--- src/rtl/keypad_scan_fifo_pkg.sv ---
// Shared types and constants for the keypad scanner: FSM states, key codes,
// the "no key" frame encoding and the dout field layout.
package keypad_scan_fifo_pkg;

  typedef enum logic [1:0] {
    KS_IDLE    = 2'd0,
    KS_CONFIRM = 2'd1,
    KS_HELD    = 2'd2,
    KS_RELEASE = 2'd3
  } key_state_e;

  typedef logic [3:0] key_code_t;

  // Frame results carry a key code in [3:0]; bit 4 set means no key was seen.
  typedef logic [4:0] frame_result_t;
  localparam frame_result_t NO_KEY = 5'h10;

  localparam int DOUT_PENDING_BIT  = 7;
  localparam int DOUT_OVERFLOW_BIT = 6;
  localparam int DOUT_KEY_LSB      = 0;

  // Returns {found, col} for the lowest-numbered pressed column.
  function automatic logic [2:0] lowest_col(input logic [3:0] pressed);
    logic [2:0] res;
    if (pressed[0]) begin
      res = 3'b100;
    end else if (pressed[1]) begin
      res = 3'b101;
    end else if (pressed[2]) begin
      res = 3'b110;
    end else if (pressed[3]) begin
      res = 3'b111;
    end else begin
      res = 3'b000;
    end
    return res;
  endfunction

endpackage

--- src/rtl/keypad_scan_fifo_key_fifo.sv ---
// Small key-code FIFO with an extra pointer bit for occupancy; head, full and
// empty are registered from next-state so they follow a push/pop by one cycle.
module key_fifo
  import keypad_scan_fifo_pkg::*;
#(
  parameter int DEPTH = 4,
  parameter int WIDTH = 4
) (
  input  logic             clk,
  input  logic             reset,
  input  logic             push,
  input  logic             pop,
  input  logic [WIDTH-1:0] din,
  output logic             full,
  output logic             empty,
  output logic [WIDTH-1:0] head
);

  localparam int AW = $clog2(DEPTH);
  localparam logic [AW:0] PTR_ONE = (AW+1)'(1);

  logic [WIDTH-1:0] mem_r [DEPTH];
  logic [AW:0]      wr_ptr_r;
  logic [AW:0]      rd_ptr_r;
  logic [AW:0]      wr_next_s;
  logic [AW:0]      rd_next_s;
  logic             full_r;
  logic             empty_r;
  logic [WIDTH-1:0] head_r;
  logic [WIDTH-1:0] head_next_s;
  logic             push_ok_s;
  logic             pop_ok_s;

  // Accept decisions, next pointers and the head that will be visible next cycle.
  always_comb begin
    pop_ok_s  = pop && !empty_r;
    push_ok_s = push && (!full_r || pop_ok_s);
    rd_next_s = pop_ok_s ? (rd_ptr_r + PTR_ONE) : rd_ptr_r;
    wr_next_s = push_ok_s ? (wr_ptr_r + PTR_ONE) : wr_ptr_r;
    if (rd_next_s == wr_next_s) begin
      head_next_s = {WIDTH{1'b0}};
    end else if (push_ok_s && (rd_next_s[AW-1:0] == wr_ptr_r[AW-1:0])) begin
      // The entry being written becomes the head in the same cycle.
      head_next_s = din;
    end else begin
      head_next_s = mem_r[rd_next_s[AW-1:0]];
    end
  end

  // Storage, pointers and registered status outputs.
  always_ff @(posedge clk or posedge reset) begin
    if (reset) begin
      for (int i = 0; i < DEPTH; i++) begin
        mem_r[i] <= {WIDTH{1'b0}};
      end
      wr_ptr_r <= {(AW+1){1'b0}};
      rd_ptr_r <= {(AW+1){1'b0}};
      full_r   <= 1'b0;
      empty_r  <= 1'b1;
      head_r   <= {WIDTH{1'b0}};
    end else begin
      if (push_ok_s) begin
        mem_r[wr_ptr_r[AW-1:0]] <= din;
      end
      wr_ptr_r <= wr_next_s;
      rd_ptr_r <= rd_next_s;
      empty_r  <= (rd_next_s == wr_next_s);
      full_r   <= (rd_next_s[AW] != wr_next_s[AW]) &&
                  (rd_next_s[AW-1:0] == wr_next_s[AW-1:0]);
      head_r   <= head_next_s;
    end
  end

  assign full  = full_r;
  assign empty = empty_r;
  assign head  = head_r;

endmodule

--- src/rtl/keypad_scan_fifo.sv ---
// 4x4 keypad scanner: row drive, column synchronizer, per-frame lowest-key
// detection, press/release debounce FSM and a key-code FIFO with sticky overflow.
module keypad_scan_fifo
  import keypad_scan_fifo_pkg::*;
#(
  parameter int SCAN_DIV       = 50000,
  parameter int DEBOUNCE_SCANS = 4,
  parameter int FIFO_DEPTH     = 4
) (
  input  logic       clk,
  input  logic       reset,
  output logic [3:0] rows,
  input  logic [3:0] cols,
  input  logic       rd_en,
  output logic [7:0] dout,
  output logic       key_pending
);

  localparam int DIV_W = (SCAN_DIV > 1) ? $clog2(SCAN_DIV) : 1;
  localparam logic [DIV_W-1:0] DIV_LAST = DIV_W'(SCAN_DIV - 1);
  localparam logic [DIV_W-1:0] DIV_ONE  = DIV_W'(1);
  localparam int CNT_W = $clog2(DEBOUNCE_SCANS + 1);
  localparam logic [CNT_W-1:0] CNT_ZERO   = {CNT_W{1'b0}};
  localparam logic [CNT_W-1:0] CNT_ONE    = CNT_W'(1);
  localparam logic [CNT_W-1:0] CNT_TARGET = CNT_W'(DEBOUNCE_SCANS);

  logic [DIV_W-1:0] div_r;
  logic [1:0]       row_r;
  logic [3:0]       rows_r;
  logic [3:0]       cols_meta_r;
  logic [3:0]       cols_sync_r;
  frame_result_t    best_r;
  key_state_e       state_r;
  key_code_t        cand_r;
  logic [CNT_W-1:0] count_r;
  logic             overflow_r;

  logic             dwell_end_s;
  logic             frame_end_s;
  logic [2:0]       col_hit_s;
  frame_result_t    frame_s;
  logic             push_s;
  logic             pop_ok_s;
  logic             fifo_full_s;
  logic             fifo_empty_s;
  key_code_t        fifo_head_s;

  // Two-flop synchronizer for the asynchronous, pulled-up column inputs.
  always_ff @(posedge clk or posedge reset) begin
    if (reset) begin
      cols_meta_r <= 4'hF;
      cols_sync_r <= 4'hF;
    end else begin
      cols_meta_r <= cols;
      cols_sync_r <= cols_meta_r;
    end
  end

  // Dwell end detection and running lowest-key merge across the frame.
  always_comb begin
    dwell_end_s = (div_r == DIV_LAST);
    frame_end_s = dwell_end_s && (row_r == 2'd3);
    col_hit_s   = lowest_col(~cols_sync_r);
    if ((row_r != 2'd0) && (best_r != NO_KEY)) begin
      frame_s = best_r;
    end else if (col_hit_s[2]) begin
      frame_s = {1'b0, row_r, col_hit_s[1:0]};
    end else begin
      frame_s = NO_KEY;
    end
  end

  // Row dwell timer, row drive and per-frame accumulator.
  always_ff @(posedge clk or posedge reset) begin
    if (reset) begin
      div_r  <= {DIV_W{1'b0}};
      row_r  <= 2'd0;
      rows_r <= 4'b1110;
      best_r <= NO_KEY;
    end else if (dwell_end_s) begin
      div_r  <= {DIV_W{1'b0}};
      row_r  <= row_r + 2'd1;
      rows_r <= ~(4'b0001 << (row_r + 2'd1));
      best_r <= frame_end_s ? NO_KEY : frame_s;
    end else begin
      div_r  <= div_r + DIV_ONE;
    end
  end

  // Push strobe lands on the frame-end cycle that completes a press debounce.
  always_comb begin
    push_s = 1'b0;
    if (frame_end_s && (frame_s != NO_KEY)) begin
      case (state_r)
        KS_IDLE:    push_s = (CNT_TARGET == CNT_ONE);
        KS_CONFIRM: push_s = (frame_s == {1'b0, cand_r}) && ((count_r + CNT_ONE) == CNT_TARGET);
        default:    push_s = 1'b0;
      endcase
    end else begin
      push_s = 1'b0;
    end
  end

  // Key debounce FSM, evaluated once per frame.
  always_ff @(posedge clk or posedge reset) begin
    if (reset) begin
      state_r <= KS_IDLE;
      cand_r  <= 4'h0;
      count_r <= CNT_ZERO;
    end else if (frame_end_s) begin
      case (state_r)
        KS_IDLE: begin
          if (frame_s != NO_KEY) begin
            cand_r <= frame_s[3:0];
            if (CNT_TARGET == CNT_ONE) begin
              state_r <= KS_HELD;
              count_r <= CNT_ZERO;
            end else begin
              state_r <= KS_CONFIRM;
              count_r <= CNT_ONE;
            end
          end
        end
        KS_CONFIRM: begin
          if (frame_s == {1'b0, cand_r}) begin
            if ((count_r + CNT_ONE) == CNT_TARGET) begin
              state_r <= KS_HELD;
              count_r <= CNT_ZERO;
            end else begin
              count_r <= count_r + CNT_ONE;
            end
          end else begin
            state_r <= KS_IDLE;
            count_r <= CNT_ZERO;
          end
        end
        KS_HELD: begin
          if (frame_s == NO_KEY) begin
            if (CNT_TARGET == CNT_ONE) begin
              state_r <= KS_IDLE;
              count_r <= CNT_ZERO;
            end else begin
              state_r <= KS_RELEASE;
              count_r <= CNT_ONE;
            end
          end
        end
        KS_RELEASE: begin
          if (frame_s == NO_KEY) begin
            if ((count_r + CNT_ONE) == CNT_TARGET) begin
              state_r <= KS_IDLE;
              count_r <= CNT_ZERO;
            end else begin
              count_r <= count_r + CNT_ONE;
            end
          end else begin
            state_r <= KS_HELD;
            count_r <= CNT_ZERO;
          end
        end
        default: begin
          state_r <= KS_IDLE;
          count_r <= CNT_ZERO;
        end
      endcase
    end
  end

  key_fifo #(
    .DEPTH (FIFO_DEPTH),
    .WIDTH (4)
  ) u_key_fifo (
    .clk   (clk),
    .reset (reset),
    .push  (push_s),
    .pop   (rd_en),
    .din   (frame_s[3:0]),
    .full  (fifo_full_s),
    .empty (fifo_empty_s),
    .head  (fifo_head_s)
  );

  assign pop_ok_s = rd_en && !fifo_empty_s;

  // Sticky overflow: set by a dropped push, cleared by any accepted pop.
  always_ff @(posedge clk or posedge reset) begin
    if (reset) begin
      overflow_r <= 1'b0;
    end else if (pop_ok_s) begin
      overflow_r <= 1'b0;
    end else if (push_s && fifo_full_s) begin
      overflow_r <= 1'b1;
    end else begin
      overflow_r <= overflow_r;
    end
  end

  assign rows = rows_r;
  assign key_pending = ~fifo_empty_s;

  always_comb begin
    dout = 8'h00;
    dout[DOUT_PENDING_BIT]              = ~fifo_empty_s;
    dout[DOUT_OVERFLOW_BIT]             = overflow_r;
    dout[DOUT_KEY_LSB+3:DOUT_KEY_LSB]   = fifo_head_s;
  end

endmodule

--- config.mk ---
export PLATFORM = ihp-sg13g2
export DESIGN_NAME = keypad_scan_fifo
export DESIGN_NICKNAME = d
export VERILOG_FILES = /design/src/rtl/keypad_scan_fifo_pkg.sv /design/src/rtl/keypad_scan_fifo_key_fifo.sv /design/src/rtl/keypad_scan_fifo.sv
export SDC_FILE = /design/constraint.sdc
export NUM_CORES = 1
export LEC_CHECK = 0
export BUFFER_PORTS_ARGS = -buffer_cell sg13g2_buf_2
export CAP_MARGIN = 25
export CORE_ASPECT_RATIO = 1.2
export CORE_MARGIN = 20
export CORE_UTILIZATION = 40
export CTS_CLUSTER_DIAMETER = 100
export DETAILED_ROUTE_END_ITERATION = 12
export PLACE_DENSITY_LB_ADDON = 0.3
export REMOVE_ABC_BUFFERS = 1
export SLEW_MARGIN = 0
export SYNTH_ARGS = -nofsm -noshare
export SYNTH_HDL_FRONTEND = slang
export SYNTH_SLANG_ARGS = --single-unit
--- constraint.sdc ---
create_clock -name clk -period 3.5 [get_ports clk]
set_clock_uncertainty 0.2 [all_clocks]
set_input_delay 0.175 -clock clk [delete_from_list [all_inputs] [get_ports clk]]
set_output_delay 0.175 -clock clk [all_outputs]
set_load 0.02 [all_outputs]
; ---- Yosys cells after proc, flatten, opt, wreduce, memory -nomap -nowiden
; Index checks and enable logic that the tools add are counted.
[op_classes]
n_addsub = 5
order_cmp = 3
n_eq_ne = 18
shift = 1
mux = 35
n_bitwise = 5
n_reduce_logical = 19
[op_table]
columns = operator, count
row1 = two-way mux 3 bit, 11
row2 = two-way mux 4 bit, 5
row3 = adder 16 x 1 -> 16 bit (second input constant), 1
row4 = bitwise mux 16 bit, 1
row5 = equality test 16 bit (second input constant), 1
row6 = two-way mux 16 bit, 1
row7 = two-way mux 5 bit, 3
row8 = two-way mux 2 bit, 6
row9 = one-hot mux 3 bit (4 select lines), 1
row10 = logical AND 1 bit, 10
row11 = inequality test 5 bit (second input constant), 2
row12 = adder 3 x 1 -> 3 bit (second input constant), 3
row13 = binary-select mux 4 bit (select 2 bit), 1
row14 = demux 4 bit (select 2 bit), 1
row15 = inverter 4 bit, 2
row16 = one-hot mux 2 bit (4 select lines), 1
row17 = equality test 2 bit (second input constant), 3
row18 = >= comparator 3 bit (second input constant), 2
row19 = inequality test 3 bit (second input constant), 2
row20 = inverter 2 -> 3 bit, 2
row21 = AND reduction 3 bit, 2
row22 = equality test 5 x 4 -> 1 bit, 1
row23 = equality test 5 bit (second input constant), 1
row24 = AND reduction 5 bit, 1
row25 = 15 further kinds, 22
[totals]
reg_bits = 73
inputBits = 7
output_inout_bits = 13
elab_cells = 105

; ---- Depth between registers and ports, before layout
; Gate-level depths: netlist (run 1).
[logic_depth]
word_depth = 15
mapped_depth = 11
depth_no_buf = 8

; ---- Modules after synthesis
; From an unflattened synthesis (run 1), not the netlist that was laid out.
[unflattened]
cells_unflattened = 371
area_unflattened_um2 = 6758.6
[by_module_without_submodules]
columns = module, n_inst, cells_each, area_per_inst_um2, seq_area_each_um2
row1 = keypad_scan_fifo, 1, 238, 4084.1, 2204.5
row2 = key_fifo, 1, 133, 2674.4, 1371.7

; ---- Least setup slack after synthesis (run 1)
; OpenSTA, ideal clock, no wires.
[synth_timing]
kind = register to register
start = reg best_r[3]
end = reg u_key_fifo.mem_r[4] (netlist name)
setup_time_ns = 0.118
arrival_ns = 1.680
required_time_ns = 3.182
path_slack_ns = 1.502
path_stages_with_launch = 11
path_buffers = 3
period_less_slack_ns = 1.998
cell_sequence = dfrbpq_1 > buf_8 > or4_2 > o21ai_1 > a22oi_1 > nor4_2 > and3_1 > buf_8 > buf_16 > nand3b_1 > mux2_1
[synth_via]
elab_chain_cells = 8
elab_cells_between_ends = 11
cone_classes = 3 x eq/ne / 4 x mux / 4 x reduce/logical
[synth_lines]
columns = item, line_no
row1 = start: declaration, keypad_scan_fifo.sv:32  ; frame_result_t best_r;
row2 = start signal: assignment, keypad_scan_fifo.sv:84  ; best_r <= frame_end_s ? NO_KEY : frame_s;
row3 = inequality test 5 bit, keypad_scan_fifo.sv:64  ; if ((row_r != 2'd0) && (best_r != NO_KEY)) begin
row4 = logical AND 1 bit, keypad_scan_fifo.sv:64
row5 = two-way mux 5 bit (*), keypad_scan_fifo.sv:64
row6 = equality test 5 x 4 -> 1 bit, keypad_scan_fifo.sv:96  ; KS_CONFIRM: push_s = (frame_s == {1'b0, cand_r}) && ((count_r + CNT_ONE) == CNT_TARGET);
row7 = logical AND 1 bit, keypad_scan_fifo.sv:96
row8 = two-way mux 1 bit, keypad_scan_fifo.sv:94  ; case (state_r)
row9 = two-way mux 1 bit, keypad_scan_fifo.sv:93  ; if (frame_end_s && (frame_s != NO_KEY)) begin
row10 = logical AND 1 bit, keypad_scan_fifo_key_fifo.sv:37  ; push_ok_s = push && (!full_r || pop_ok_s);
row11 = end signal: indexed assignment, keypad_scan_fifo_key_fifo.sv:54  ; mem_r[i] <= {WIDTH{1'b0}};
row12 = end signal: indexed assignment, keypad_scan_fifo_key_fifo.sv:63  ; mem_r[wr_ptr_r[AW-1:0]] <= din;
row13 = end: declaration, keypad_scan_fifo_key_fifo.sv:22  ; logic [WIDTH-1:0] mem_r [DEPTH];
; Every way passes the cells marked *; elsewhere a longest branch is shown, timed or not.
; A chain may end at the register's enable or synchronous reset.

; ---- Worst setup path in the final report (run 1)
[layout_timing]
start = reg best_r[4]
end = reg u_key_fifo.head_r[0], in the netlist u_key_fifo.head[0]
[layout_via]
elab_chain_cells = 11
elab_cells_between_ends = 15
cone_classes = 4 x eq/ne / 6 x mux / 5 x reduce/logical
[layout_lines]
columns = item, line_no
row1 = inequality test 5 bit, keypad_scan_fifo.sv:64
row2 = logical AND 1 bit, keypad_scan_fifo.sv:64
row3 = two-way mux 5 bit (*), keypad_scan_fifo.sv:64
row4 = equality test 5 x 4 -> 1 bit, keypad_scan_fifo.sv:96
row5 = logical AND 1 bit, keypad_scan_fifo.sv:96
row6 = two-way mux 1 bit, keypad_scan_fifo.sv:94
row7 = two-way mux 1 bit, keypad_scan_fifo.sv:93
row8 = logical AND 1 bit, keypad_scan_fifo_key_fifo.sv:37
row9 = two-way mux 3 bit or logical AND 1 bit (tied branches), "keypad_scan_fifo_key_fifo.sv:39, keypad_scan_fifo_key_fifo.sv:42"
row10 = equality test 3 bit or two-way mux 4 bit (tied branches), "keypad_scan_fifo_key_fifo.sv:40, keypad_scan_fifo_key_fifo.sv:42"
row11 = two-way mux 4 bit (*), keypad_scan_fifo_key_fifo.sv:40  ; if (rd_next_s == wr_next_s) begin
row12 = named net u_key_fifo.head_next_s[0], keypad_scan_fifo_key_fifo.sv:30  ; logic [WIDTH-1:0] head_next_s;
row13 = end signal: assignment, keypad_scan_fifo_key_fifo.sv:60  ; head_r <= {WIDTH{1'b0}};
row14 = end signal: assignment, keypad_scan_fifo_key_fifo.sv:70  ; head_r <= head_next_s;
row15 = end: declaration, keypad_scan_fifo_key_fifo.sv:29  ; logic [WIDTH-1:0] head_r;
; Mark *: on every way through the listed nets, which the timed path passes. The rest lies on a longest branch.

==> results of run 1 <==
## routing by layer
layer	track usage (%)	wire length [um]	vias up
Metal5	0	0	-
Metal4	0	320	0
Metal3	7.87	4340	64
Metal2	14.5	6000	1229
Metal1	-	-	1448
## registers in the layout (all words and copies together) (netlist names)
register and cells:
state_r 2, u_key_fifo.rd_ptr_r 3, u_key_fifo.empty 1, u_key_fifo.head 4, cols_meta_r 4, div_r 16
u_key_fifo.full 1, u_key_fifo.mem_r 16, count_r 3, overflow_r 1, row_r 2, u_key_fifo.wr_ptr_r 3
best_r 5, cols_sync_r 4, cand_r 4, rows 4
## power by group through the flow
stage	Sequential (mW)	Clock, mW	Combinational (mW)
2_1_floorplan	1.18	0	0.208
3_3_place_gp	1.18	0	0.271
3_5_place_dp	1.18	0	0.274
4_1_cts	1.17	0.988	0.281
5_1_grt	1.17	1.02	0.306
6_report	1.17	0.970	0.279
## timing repair
| item | 4_1_cts | 5_1_grt |
|---|---|---|
| hold endpoints to repair | 9 | 0 |
| hold buffers | 8 | 0 |
| setup buffers | 0 | 0 |
## worst max path at each step
stage,from,to,slack (ns),cells past startpoint
final,best_r[4]$_DFFE_PP1P_,u_key_fifo.head[0]$_DFF_PP0_,0.95,10
after global routing,cols_sync_r[1]$_DFF_PP1_,u_key_fifo.head[0]$_DFF_PP0_,0.70,10
after CTS,cols_sync_r[1]$_DFF_PP1_,u_key_fifo.head[0]$_DFF_PP0_,0.93,10
after detailed placement,cols_sync_r[1]$_DFF_PP1_,u_key_fifo.head[0]$_DFF_PP0_,0.96,10
after global placement,best_r[4]$_DFFE_PP1P_,u_key_fifo.head[1]$_DFF_PP0_,1.09,10
after floorplan,best_r[3]$_DFFE_PP0P_,u_key_fifo.mem_r[0]$_DFFE_PP0P_,1.40,7
## per-stage QoR
step                      cells  setup slack [ns]  power (mW)
after floorplan             352              1.40        1.39
after global placement      394              1.09        1.45
after detailed placement    394             0.962        1.45
after CTS                   426             0.927        2.44
after global routing        426             0.700        2.50
final                       426             0.947        2.42
## critical path, stage by stage (launching register included)
cell and delay, ns:
dfrbpq_1 0.21, or4_2 0.29, o21ai_1 0.24, a22oi_1 0.16, nor4_2 0.20, and3_1 0.22
buf_1 0.18, buf_1 0.18, mux2_1 0.14, nand4_1 0.28, a21oi_1 0.12
## cell usage in the layout (no fill, tap or decap), types with 4 or more instances in the layout
| cell | synthesis | final |
|---|---|---|
| nor2b_1 | 5 | 5 |
| a21oi_1 | 19 | 19 |
| mux4_1 | 4 | 4 |
| nor2_1 | 19 | 19 |
| buf_1 | 12 | 25 |
| a221oi_1 | 4 | 4 |
| nand2_1 | 28 | 28 |
| a21o_1 | 6 | 6 |
| nor4_1 | 6 | 6 |
| dlygate4sd3_1 | 0 | 8 |
| buf_16 | 1 | 16 |
| and4_1 | 5 | 5 |
| o21ai_1 | 21 | 21 |
| nand3b_1 | 4 | 4 |
| nand2b_1 | 8 | 8 |
| buf_2 | 3 | 17 |
| mux2_1 | 27 | 27 |
| inv_1 | 32 | 39 |
| nor3_1 | 11 | 11 |
| nand3_1 | 8 | 8 |
| a22oi_1 | 6 | 6 |
| dfrbpq_1 | 73 | 73 |
| xor2_1 | 9 | 9 |
| nand4_1 | 14 | 14 |
| xnor2_1 | 16 | 16 |
| and2_1 | 11 | 11 |
| or2_1 | 4 | 4 |
## cells by family (layout without fill, tap and decap cells)
| kind of cell | Yosys count | in the layout |
|---|---|---|
| AOI/OAI and AO/OA | 56 | 56 |
| xor gates and xnor gates | 25 | 25 |
| buffers and inverters | 52 | 106 |
| DFF | 73 | 73 |
| muxes | 31 | 31 |
| other | 1 | 2 |
| and+or+nand+nor | 133 | 133 |
## layout make-up
cell class	instances	area, um^2
fill	943	8740
sequential	73	3580
multi-input combinational	245	2820
clock buffer	17	749
timing repair buffer	50	466
inverter	32	174
clock inverter	7	38.1
tie	2	14.5
==> flow_summary.json, run 1 <==
{
  "status": "finished, violations left",
  "violations": "hold timing, fanout limit",
  "seq_area_frac_synth_pct": 52.5,
  "taps": 0,
  "via_per_inst": 6.43,
  "syn2layout_area_growth_pct": 15.0,
  "synth_flop_cell": "dfrbpq_1",
  "cap_violations": 0,
  "timing.fmax_mhz": 392,
  "netlist_area_um2": 6810,
  "synth_xor_area_share_pct": 5.32,
  "period_minus_slack_ns": 2.55,
  "port_buffers": 17,
  "insertion_delay_ns": 0.30,
  "dp_hpwl_um": 7930,
  "power.density_nw_per_um2": 308,
  "clkTransAtPathRegs_ns": 0.03,
  "dieArea_um2": 29100,
  "htree_levels": 4,
  "cts_tree": "done",
  "grt_overflow": 0,
  "grt_max_degree": 17,
  "dr_total_vias": 2741,
  "place_area_um2": 6920,
  "numCtsBuffers": 17,
  "cp.required_ns": 3.45,
  "hold_depth": 0,
  "drt-total-wl_um": 10700,
  "grt_setup_unrepaired": "false",
  "grt_pass1_vias": 2749,
  "synth.avg_cell_area_um2": 18.4,
  "hp-class": "reg2reg",
  "switching_share_pct": 18.1,
  "synth_top_area_share_pct": 52.5,
  "initial_utilization_pct": 41.1,
  "p_switching_uw": 438,
  "synth_area_leaders": "dfrbpq_1 (52%), mux2_1 (7.2%), xnor2_1 (3.4%), nand2_1 (3.0%), o21ai_1 (2.8%)",
  "min_to": "cols_sync_r[0]$_DFF_PP1_",
  "grt_use_total_pct": 5.39,
  "crit_fanout": 8,
  "r2r_slack_ns": 0.95,
  "slew_viol_final": 0,
  "netlist_top_cells_count": "dfrbpq_1 (73), inv_1 (32), nand2_1 (28), mux2_1 (27), o21ai_1 (21)",
  "ctsResizeCount": 0,
  "hold_ws_ns": -0.00200,
  "die_width_um": 159,
  "core_um2": 16600,
  "root_buffer": "buf_8",
  "relSlewSlack_pct": 81.3,
  "synth-simple-area-share_pct": 18.4,
  "drive_above_1_share_pct": 9.39,
  "gp_congestion": 0.483,
  "hp-start": "cols_meta_r[0]$_DFF_PP1_",
  "finalHoldViolCount": 1,
  "critical_path_arrival_ns": 2.51,
  "setup_violations": 0,
  "r2r-end": "u_key_fifo.head[0]$_DFF_PP0_",
  "rows": 37,
  "muxShareOfSynthArea_pct": 9.43,
  "power_frac_clock_pct": 40.1,
  "synth_top_area_cell": "dfrbpq_1",
  "r2r-start": "best_r[4]$_DFFE_PP1P_",
  "combPwrFrac_pct": 11.5,
  "drtAntennaViolNets": 0,
  "syn_inst": 371,
  "synth-seq-cells": 73,
  "peakVddDrop_uv": 3280,
  "worstSetupStartpointType": "register",
  "endpoint_kind": "register",
  "fin_tns_setup_ns": 0,
  "drt_pass1_iterations": 4,
  "antenna_found_initial": 0,
  "clock_path_buffers": 2,
  "layout_worst_path_cycle_share_pct": 73.0,
  "clock-sinks": 73,
  "leakage_nw": 596,
  "synth_comb_area_leader": "simple AND/OR/NAND/NOR gates",
  "worstSetupPathType": "reg2reg",
  "finalInstanceArea_um2": 7840,
  "sequentialPowerShare_pct": 48.4,
  "num_io_pins": 20,
  "synth_compound_area_share_pct": 8.25,
  "intPower_mw": 1.98,
  "avgRoutedWirePerCell_um": 25.0,
  "drv_fanout": 1,
  "die_h_um": 183,
  "yosysUniqueCellTypes": 38,
  "tightestPinTransition_ns": 0.469,
  "yosysWarnings": 1,
  "grt_pass1_wl_um": 17700,
  "synth_most_common_cell": "dfrbpq_1",
  "layout.nets": 428,
  "final_util_pct": 47.3,
  "initialDrtViolationCount": 180,
  "reg2reg_depth": 10,
  "diodes": 0,
  "remaining_drc_errors": 0
}
(Power assumes the default switching activity.)
==> inputs of run 2 (changes only) <==
==> constraint.sdc (replaced) <==
create_clock -name clk -period 2.6 [get_ports clk]
set_clock_uncertainty 0.2 [all_clocks]
set_input_delay 0.13 -clock clk [delete_from_list [all_inputs] [get_ports clk]]
set_output_delay 0.13 -clock clk [all_outputs]
set_load 0.02 [all_outputs]
==> run 2 against run 1 <==
  * The flow finishes with violations (fanout limit)
  * Cell area grew 0.72%
  * Clock power up 34%
  * Combinational power is 37% higher
  * Critical path depth decreased by 2
  * Sequential power increased by 34%
  * Non-clock buffer count rose by 5
  * Setup slack worse by 0.79 ns
  * Sequential share of layout area down 0.32 points
  * Critical path type unchanged
  * Largest cell class unchanged
  * Highest routed layer unchanged
==> flow_summary.json, run 2 (synthesis gave the netlist of run 1 again) <==
{
  "status": "finished, violations left",
  "violations": "fanout limit",
  "avgRoutedWirePerCell_um": 24.6,
  "grt_max_degree": 17,
  "metal4_usage_pct": 0,
  "fin_tns_setup_ns": 0,
  "nFillCells": 947,
  "worstSetupStartpointType": "register",
  "core_um2": 16600,
  "worstSetupPathType": "reg2reg",
  "period_minus_slack_ns": 2.44,
  "cts_tree": "done",
  "power.density_nw_per_um2": 413,
  "mostFrequentLayoutCell": "dfrbpq_1",
  "drt-total-wl_um": 10600,
  "final_util_pct": 47.6,
  "die_width_um": 159,
  "timing.fmax_mhz": 410,
  "diodes": 0,
  "hp-class": "reg2reg",
  "layout.nets": 433,
  "grt_use_total_pct": 5.41,
  "root_buffer": "buf_8",
  "min_to": "div_r[3]$_DFF_PP0_",
  "critical_path_arrival_ns": 2.41,
  "slowest_stage": "nand3_1",
  "port_buffers": 17,
  "dp_slack_ns": 0.235,
  "dr_total_vias": 2715,
  "grtUsagemetal2_pct": 14.8,
  "htree_levels": 4,
  "initial_utilization_pct": 41.1,
  "antenna_found_initial": 0,
  "tightestPinTransition_ns": 0.421,
  "syn2layout_area_growth_pct": 15.9,
  "cp_cell_sequence": "or4_2 > o21ai_1 > a22oi_1 > nor4_2 > and3_1 > buf_1 > nand3_1 > mux2_1",
  "crit_fanout": 8,
  "grt_overflow": 0,
  "num_io_pins": 20,
  "cp.depth": 8,
  "finalInstanceArea_um2": 7900,
  "rows": 37,
  "r2r-end": "u_key_fifo.mem_r[1]$_DFFE_PP0P_",
  "gp_congestion": 0.479,
  "clock_path_buffers": 2,
  "slew_viol_final": 0,
  "finalHoldViolCount": 0,
  "worst-path-buf-inv": 1,
  "setup_violations": 0,
  "reg2reg_depth": 8,
  "reg_top3": "div_r (16), u_key_fifo.mem_r (16), best_r (5)",
  "metal3_usage_pct": 7.79,
  "r2r-start": "best_r[4]$_DFFE_PP1P_",
  "cp.required_ns": 2.57,
  "grt_setup_unrepaired": "false",
  "drt_pass1_iterations": 5,
  "hold_ws_ns": 0.0804,
  "place_area_um2": 6950,
  "fin_ws_ns": 0.160,
  "power_mw": 3.26,
  "final_cell_mix": "dfrbpq_1 (73), inv_1 (39), nand2_1 (28)",
  "grt_pass1_wl_um": 17900,
  "initialDrtViolationCount": 167,
  "dp.cells": 397,
  "drv_fanout": 1,
  "hold_depth": 1,
  "peakVddDrop_uv": 4380,
  "remaining_drc_errors": 0,
  "final_cell_count_no_fill": 431,
  "clkTransAtPathRegs_ns": 0.03,
  "cap_violations": 0,
  "grt_pass1_vias": 2855,
  "via_per_inst": 6.30,
  "r2r_slack_ns": 0.16,
  "drtAntennaViolNets": 0,
  "dp_hpwl_um": 7830,
  "grt.busiest_layer": "Metal2",
  "slowest_delay_ns": 0.34,
  "endpoint_kind": "register",
  "taps": 0,
  "clock-sinks": 73,
  "layout_worst_path_cycle_share_pct": 93.9,
  "insertion_delay_ns": 0.30,
  "leakage_nw": 594,
  "relSlewSlack_pct": 83.2,
  "hp-start": "div_r[3]$_DFF_PP0_",
  "dieArea_um2": 29100,
  "critical-path-top-delay-family": "simple AND/OR/NAND/NOR gates",
  "drive_above_1_share_pct": 9.51,
  "numCtsBuffers": 17,
  "die_h_um": 183
}
==> run 2: cell count changes in the layout (fill, tap and decap cells not counted), sizes merged <==
cell         before  now
buf              59   62
dlygate4sd3       8   10
==> run 2: cell type report <==
type | instances | area (um^2) | share of cell area, %
Timing Repair Buffer | 55 | 523 | 6.62
Tie cell | 2 | 14.5 | 0.184
Clock buffer | 17 | 749 | 9.49
Clock inverter | 7 | 38.1 | 0.483
Sequential cell | 73 | 3580 | 45.3
Inverter | 32 | 174 | 2.21
Multi-Input combinational cell | 245 | 2820 | 35.7
==> run 2: per-layer routing <==
metal   share of wire, %  up-vias  wire [um]
Metal1                 -     1458          -
Metal2                58     1230       6190
Metal3                41       27       4370
Metal4              0.56        0         59
Metal5                 0        -          0
==> run 2: worst register-to-register path: cells and delay by family (launching register included) <==
family          cells  stage delay [ns]
mux                 1             0.21
compound gates      2             0.43
buf+inv             1             0.20
simple gates        4             1.07
flops               1             0.21
==> run 2: timing repair <==
| action | 4_1_cts | 5_1_grt |
|---|---|---|
| endpoints found under the setup margin | 0 | 0 |
| endpoints found under the hold margin | 12 | 0 |
| hold buffers | 10 | 0 |
| setup buffers | 0 | 0 |
| gates resized for setup | 0 | 0 |
==> run 2: worst max path at each step <==
stage	startpoint	slack, ns	endpoint
floorplan	best_r[3]$_DFFE_PP0P_	0.50	u_key_fifo.mem_r[0]$_DFFE_PP0P_
global placement	best_r[4]$_DFFE_PP1P_	0.28	u_key_fifo.mem_r[2]$_DFFE_PP0P_
detailed placement	best_r[4]$_DFFE_PP1P_	0.24	u_key_fifo.mem_r[1]$_DFFE_PP0P_
CTS	best_r[4]$_DFFE_PP1P_	0.20	u_key_fifo.mem_r[1]$_DFFE_PP0P_
global route	best_r[4]$_DFFE_PP1P_	0.06	u_key_fifo.full$_DFF_PP0_
finish	best_r[4]$_DFFE_PP1P_	0.16	u_key_fifo.mem_r[1]$_DFFE_PP0P_
==> run 2: report_power, final <==
group          internal, mW  total, mW  switching (mW)
sequential             1.56       1.57          0.0151
combinational         0.182      0.383           0.200
clock                 0.927       1.30           0.376
==> inputs of run 3 (changes only) <==
--- a/config.mk
+++ b/config.mk
@@ -7,6 +7,8 @@
 export LEC_CHECK = 0
 export BUFFER_PORTS_ARGS = -buffer_cell sg13g2_buf_2
 export CAP_MARGIN = 25
+export CELL_PAD_IN_SITES_DETAIL_PLACEMENT = 1
+export CELL_PAD_IN_SITES_GLOBAL_PLACEMENT = 2
 export CORE_ASPECT_RATIO = 1.2
 export CORE_MARGIN = 20
 export CORE_UTILIZATION = 40
==> run 3 against run 2 <==
  * The flow still finishes with violations (fanout limit)
  * Sequential share of layout area decreased by 0.062 points
  * Routed wire length grew 14%
  * Non-clock buffer count grew 3
  * Critical endpoint is now u_key_fifo.mem_r[2]$_DFFE_PP0P_
  * Largest cell class unchanged
  * Largest power group unchanged
  * Highest routed layer unchanged
==> flow_summary.json, run 3 (synthesis gave the netlist of run 1 again) <==
{
  "grt_overflow": 0,
  "dr_total_vias": 2769,
  "grt_pass1_vias": 2927,
  "drive_above_1_share_pct": 9.22,
  "critical_path_arrival_ns": 2.26,
  "dp_slack_ns": 0.326,
  "cp_cell_sequence": "or4_2 > o21ai_1 > a22oi_1 > nor4_2 > and3_1 > buf_1 > nand3_1 > mux2_1",
  "mostFrequentLayoutCell": "dfrbpq_1",
  "grt_pass1_wl_um": 19700,
  "drt-total-wl_um": 12100,
  "r2r-start": "best_r[4]$_DFFE_PP1P_",
  "slowest_stage": "or4_2",
  "drtAntennaViolNets": 0,
  "leakage_nw": 551,
  "grt_max_degree": 17,
  "cap_violations": 0,
  "port_buffers": 17,
  "worstSetupStartpointType": "register",
  "reg_top3": "div_r (16), u_key_fifo.mem_r (16), best_r (5)",
  "core_um2": 16600,
  "drt_pass1_iterations": 4,
  "critical-path-top-delay-family": "simple AND/OR/NAND/NOR gates",
  "die_h_um": 183,
  "dieArea_um2": 29100,
  "highest_layer": "Metal4",
  "remaining_drc_errors": 0,
  "syn2layout_area_growth_pct": 16.0,
  "slew_viol_final": 0,
  "htree_levels": 4,
  "final_cell_mix": "dfrbpq_1 (73), inv_1 (39), buf_1 (32)",
  "num_io_pins": 20,
  "taps": 0,
  "wl_metal3_um": 4480,
  "crit_fanout": 6,
  "tightestPinTransition_ns": 0.437,
  "status": "finished, violations left",
  "initialDrtViolationCount": 76,
  "initial_utilization_pct": 41.1,
  "diodes": 0,
  "cp.required_ns": 2.58,
  "root_buffer": "buf_8",
  "reg2reg_depth": 8,
  "grt_use_total_pct": 5.99,
  "drt-metal2-wl_um": 7470,
  "grt_setup_unrepaired": "false",
  "layout.nets": 436,
  "fin_tns_setup_ns": 0,
  "finalHoldViolCount": 0,
  "worstSetupPathType": "reg2reg",
  "endpoint_kind": "register",
  "hp-class": "in2async",
  "wl_metal4_um": 161,
  "antenna_found_initial": 0,
  "timing.fmax_mhz": 439,
  "peakVddDrop_uv": 12600,
  "cts_tree": "done",
  "power.density_nw_per_um2": 417,
  "die_width_um": 159,
  "slowest_delay_ns": 0.28,
  "fin_ws_ns": 0.322,
  "gp_congestion": 0.481,
  "clock_path_buffers": 2,
  "avgRoutedWirePerCell_um": 27.9,
  "rows": 37,
  "numCtsBuffers": 17,
  "dp_hpwl_um": 8780,
  "setup_violations": 0,
  "period_minus_slack_ns": 2.28,
  "via_per_inst": 6.38,
  "clkTransAtPathRegs_ns": 0.03,
  "final_util_pct": 47.7,
  "hold_ws_ns": 0.00156,
  "r2r_slack_ns": 0.32,
  "nFillCells": 1081,
  "relSlewSlack_pct": 82.6,
  "violations": "fanout limit",
  "drv_fanout": 1,
  "layout_worst_path_cycle_share_pct": 87.6,
  "clock-sinks": 73,
  "worst-path-buf-inv": 1,
  "r2r-end": "u_key_fifo.mem_r[2]$_DFFE_PP0P_",
  "insertion_delay_ns": 0.30
}
[run 3: changes by cell type in the layout (fill, tap and decap cells not counted), sizes merged]
cell         delta
buf             +4
dlygate4sd3     -1
[run 3: area by class of cell]
cell class              instances  area (um^2)  area share (%)
multi-input cells             245         2820            35.7
repair buffers                 58          533            6.75
clock inverters                 7         38.1           0.482
flip-flops and latches         73         3580            45.2
clock buffers                  17          749            9.48
inverters                      32          174            2.20
tie cells                       2         14.5           0.184
[run 3: worst max path at each step]
stage                     slack, ns                  start                               to  cells after the start
after floorplan                0.50  best_r[3]$_DFFE_PP0P_  u_key_fifo.mem_r[0]$_DFFE_PP0P_                      7
final                          0.32  best_r[4]$_DFFE_PP1P_  u_key_fifo.mem_r[2]$_DFFE_PP0P_                      8
after global placement         0.37  best_r[4]$_DFFE_PP1P_  u_key_fifo.mem_r[3]$_DFFE_PP0P_                      8
after CTS                      0.33  best_r[4]$_DFFE_PP1P_  u_key_fifo.mem_r[2]$_DFFE_PP0P_                      8
after global routing           0.18     div_r[6]$_DFF_PP0_        u_key_fifo.full$_DFF_PP0_                      9
after detailed placement       0.33  best_r[4]$_DFFE_PP1P_  u_key_fifo.mem_r[2]$_DFFE_PP0P_                      8
[run 3: metal layers]
layer / global-route usage (%) / vias up
Metal5: 0 / -
Metal4: 0 / 0
Metal3: 7.92 / 24
Metal2: 17.3 / 1281
Metal1: - / 1464
[run 3: where the power goes]
part / internal [mW] / switching (mW) / total (mW)
Sequential: 1.56 / 0.0148 / 1.57
Clock: 0.928 / 0.393 / 1.32
Combinational: 0.185 / 0.213 / 0.397
Total: 2.67 / 0.621 / 3.29
[run 3: what timing repair did]
| item | CTS | global route |
|---|---|---|
| endpoints found under the setup margin | 0 | 0 |
| hold endpoints to repair | 10 | 0 |
| setup buffers | 0 | 0 |
| hold buffers | 9 | 0 |
| gates resized for setup | 0 | 0 |
[run 3: metrics by stage]
stage / area (um^2) / power [mW] / instances
5_1_grt: 7910 / 3.40 / 434
3_3_place_gp: 6970 / 1.97 / 401
2_1_floorplan: 6590 / 1.87 / 352
4_1_cts: 7910 / 3.31 / 434
3_5_place_dp: 6970 / 1.98 / 401
6_report: 7910 / 3.29 / 434
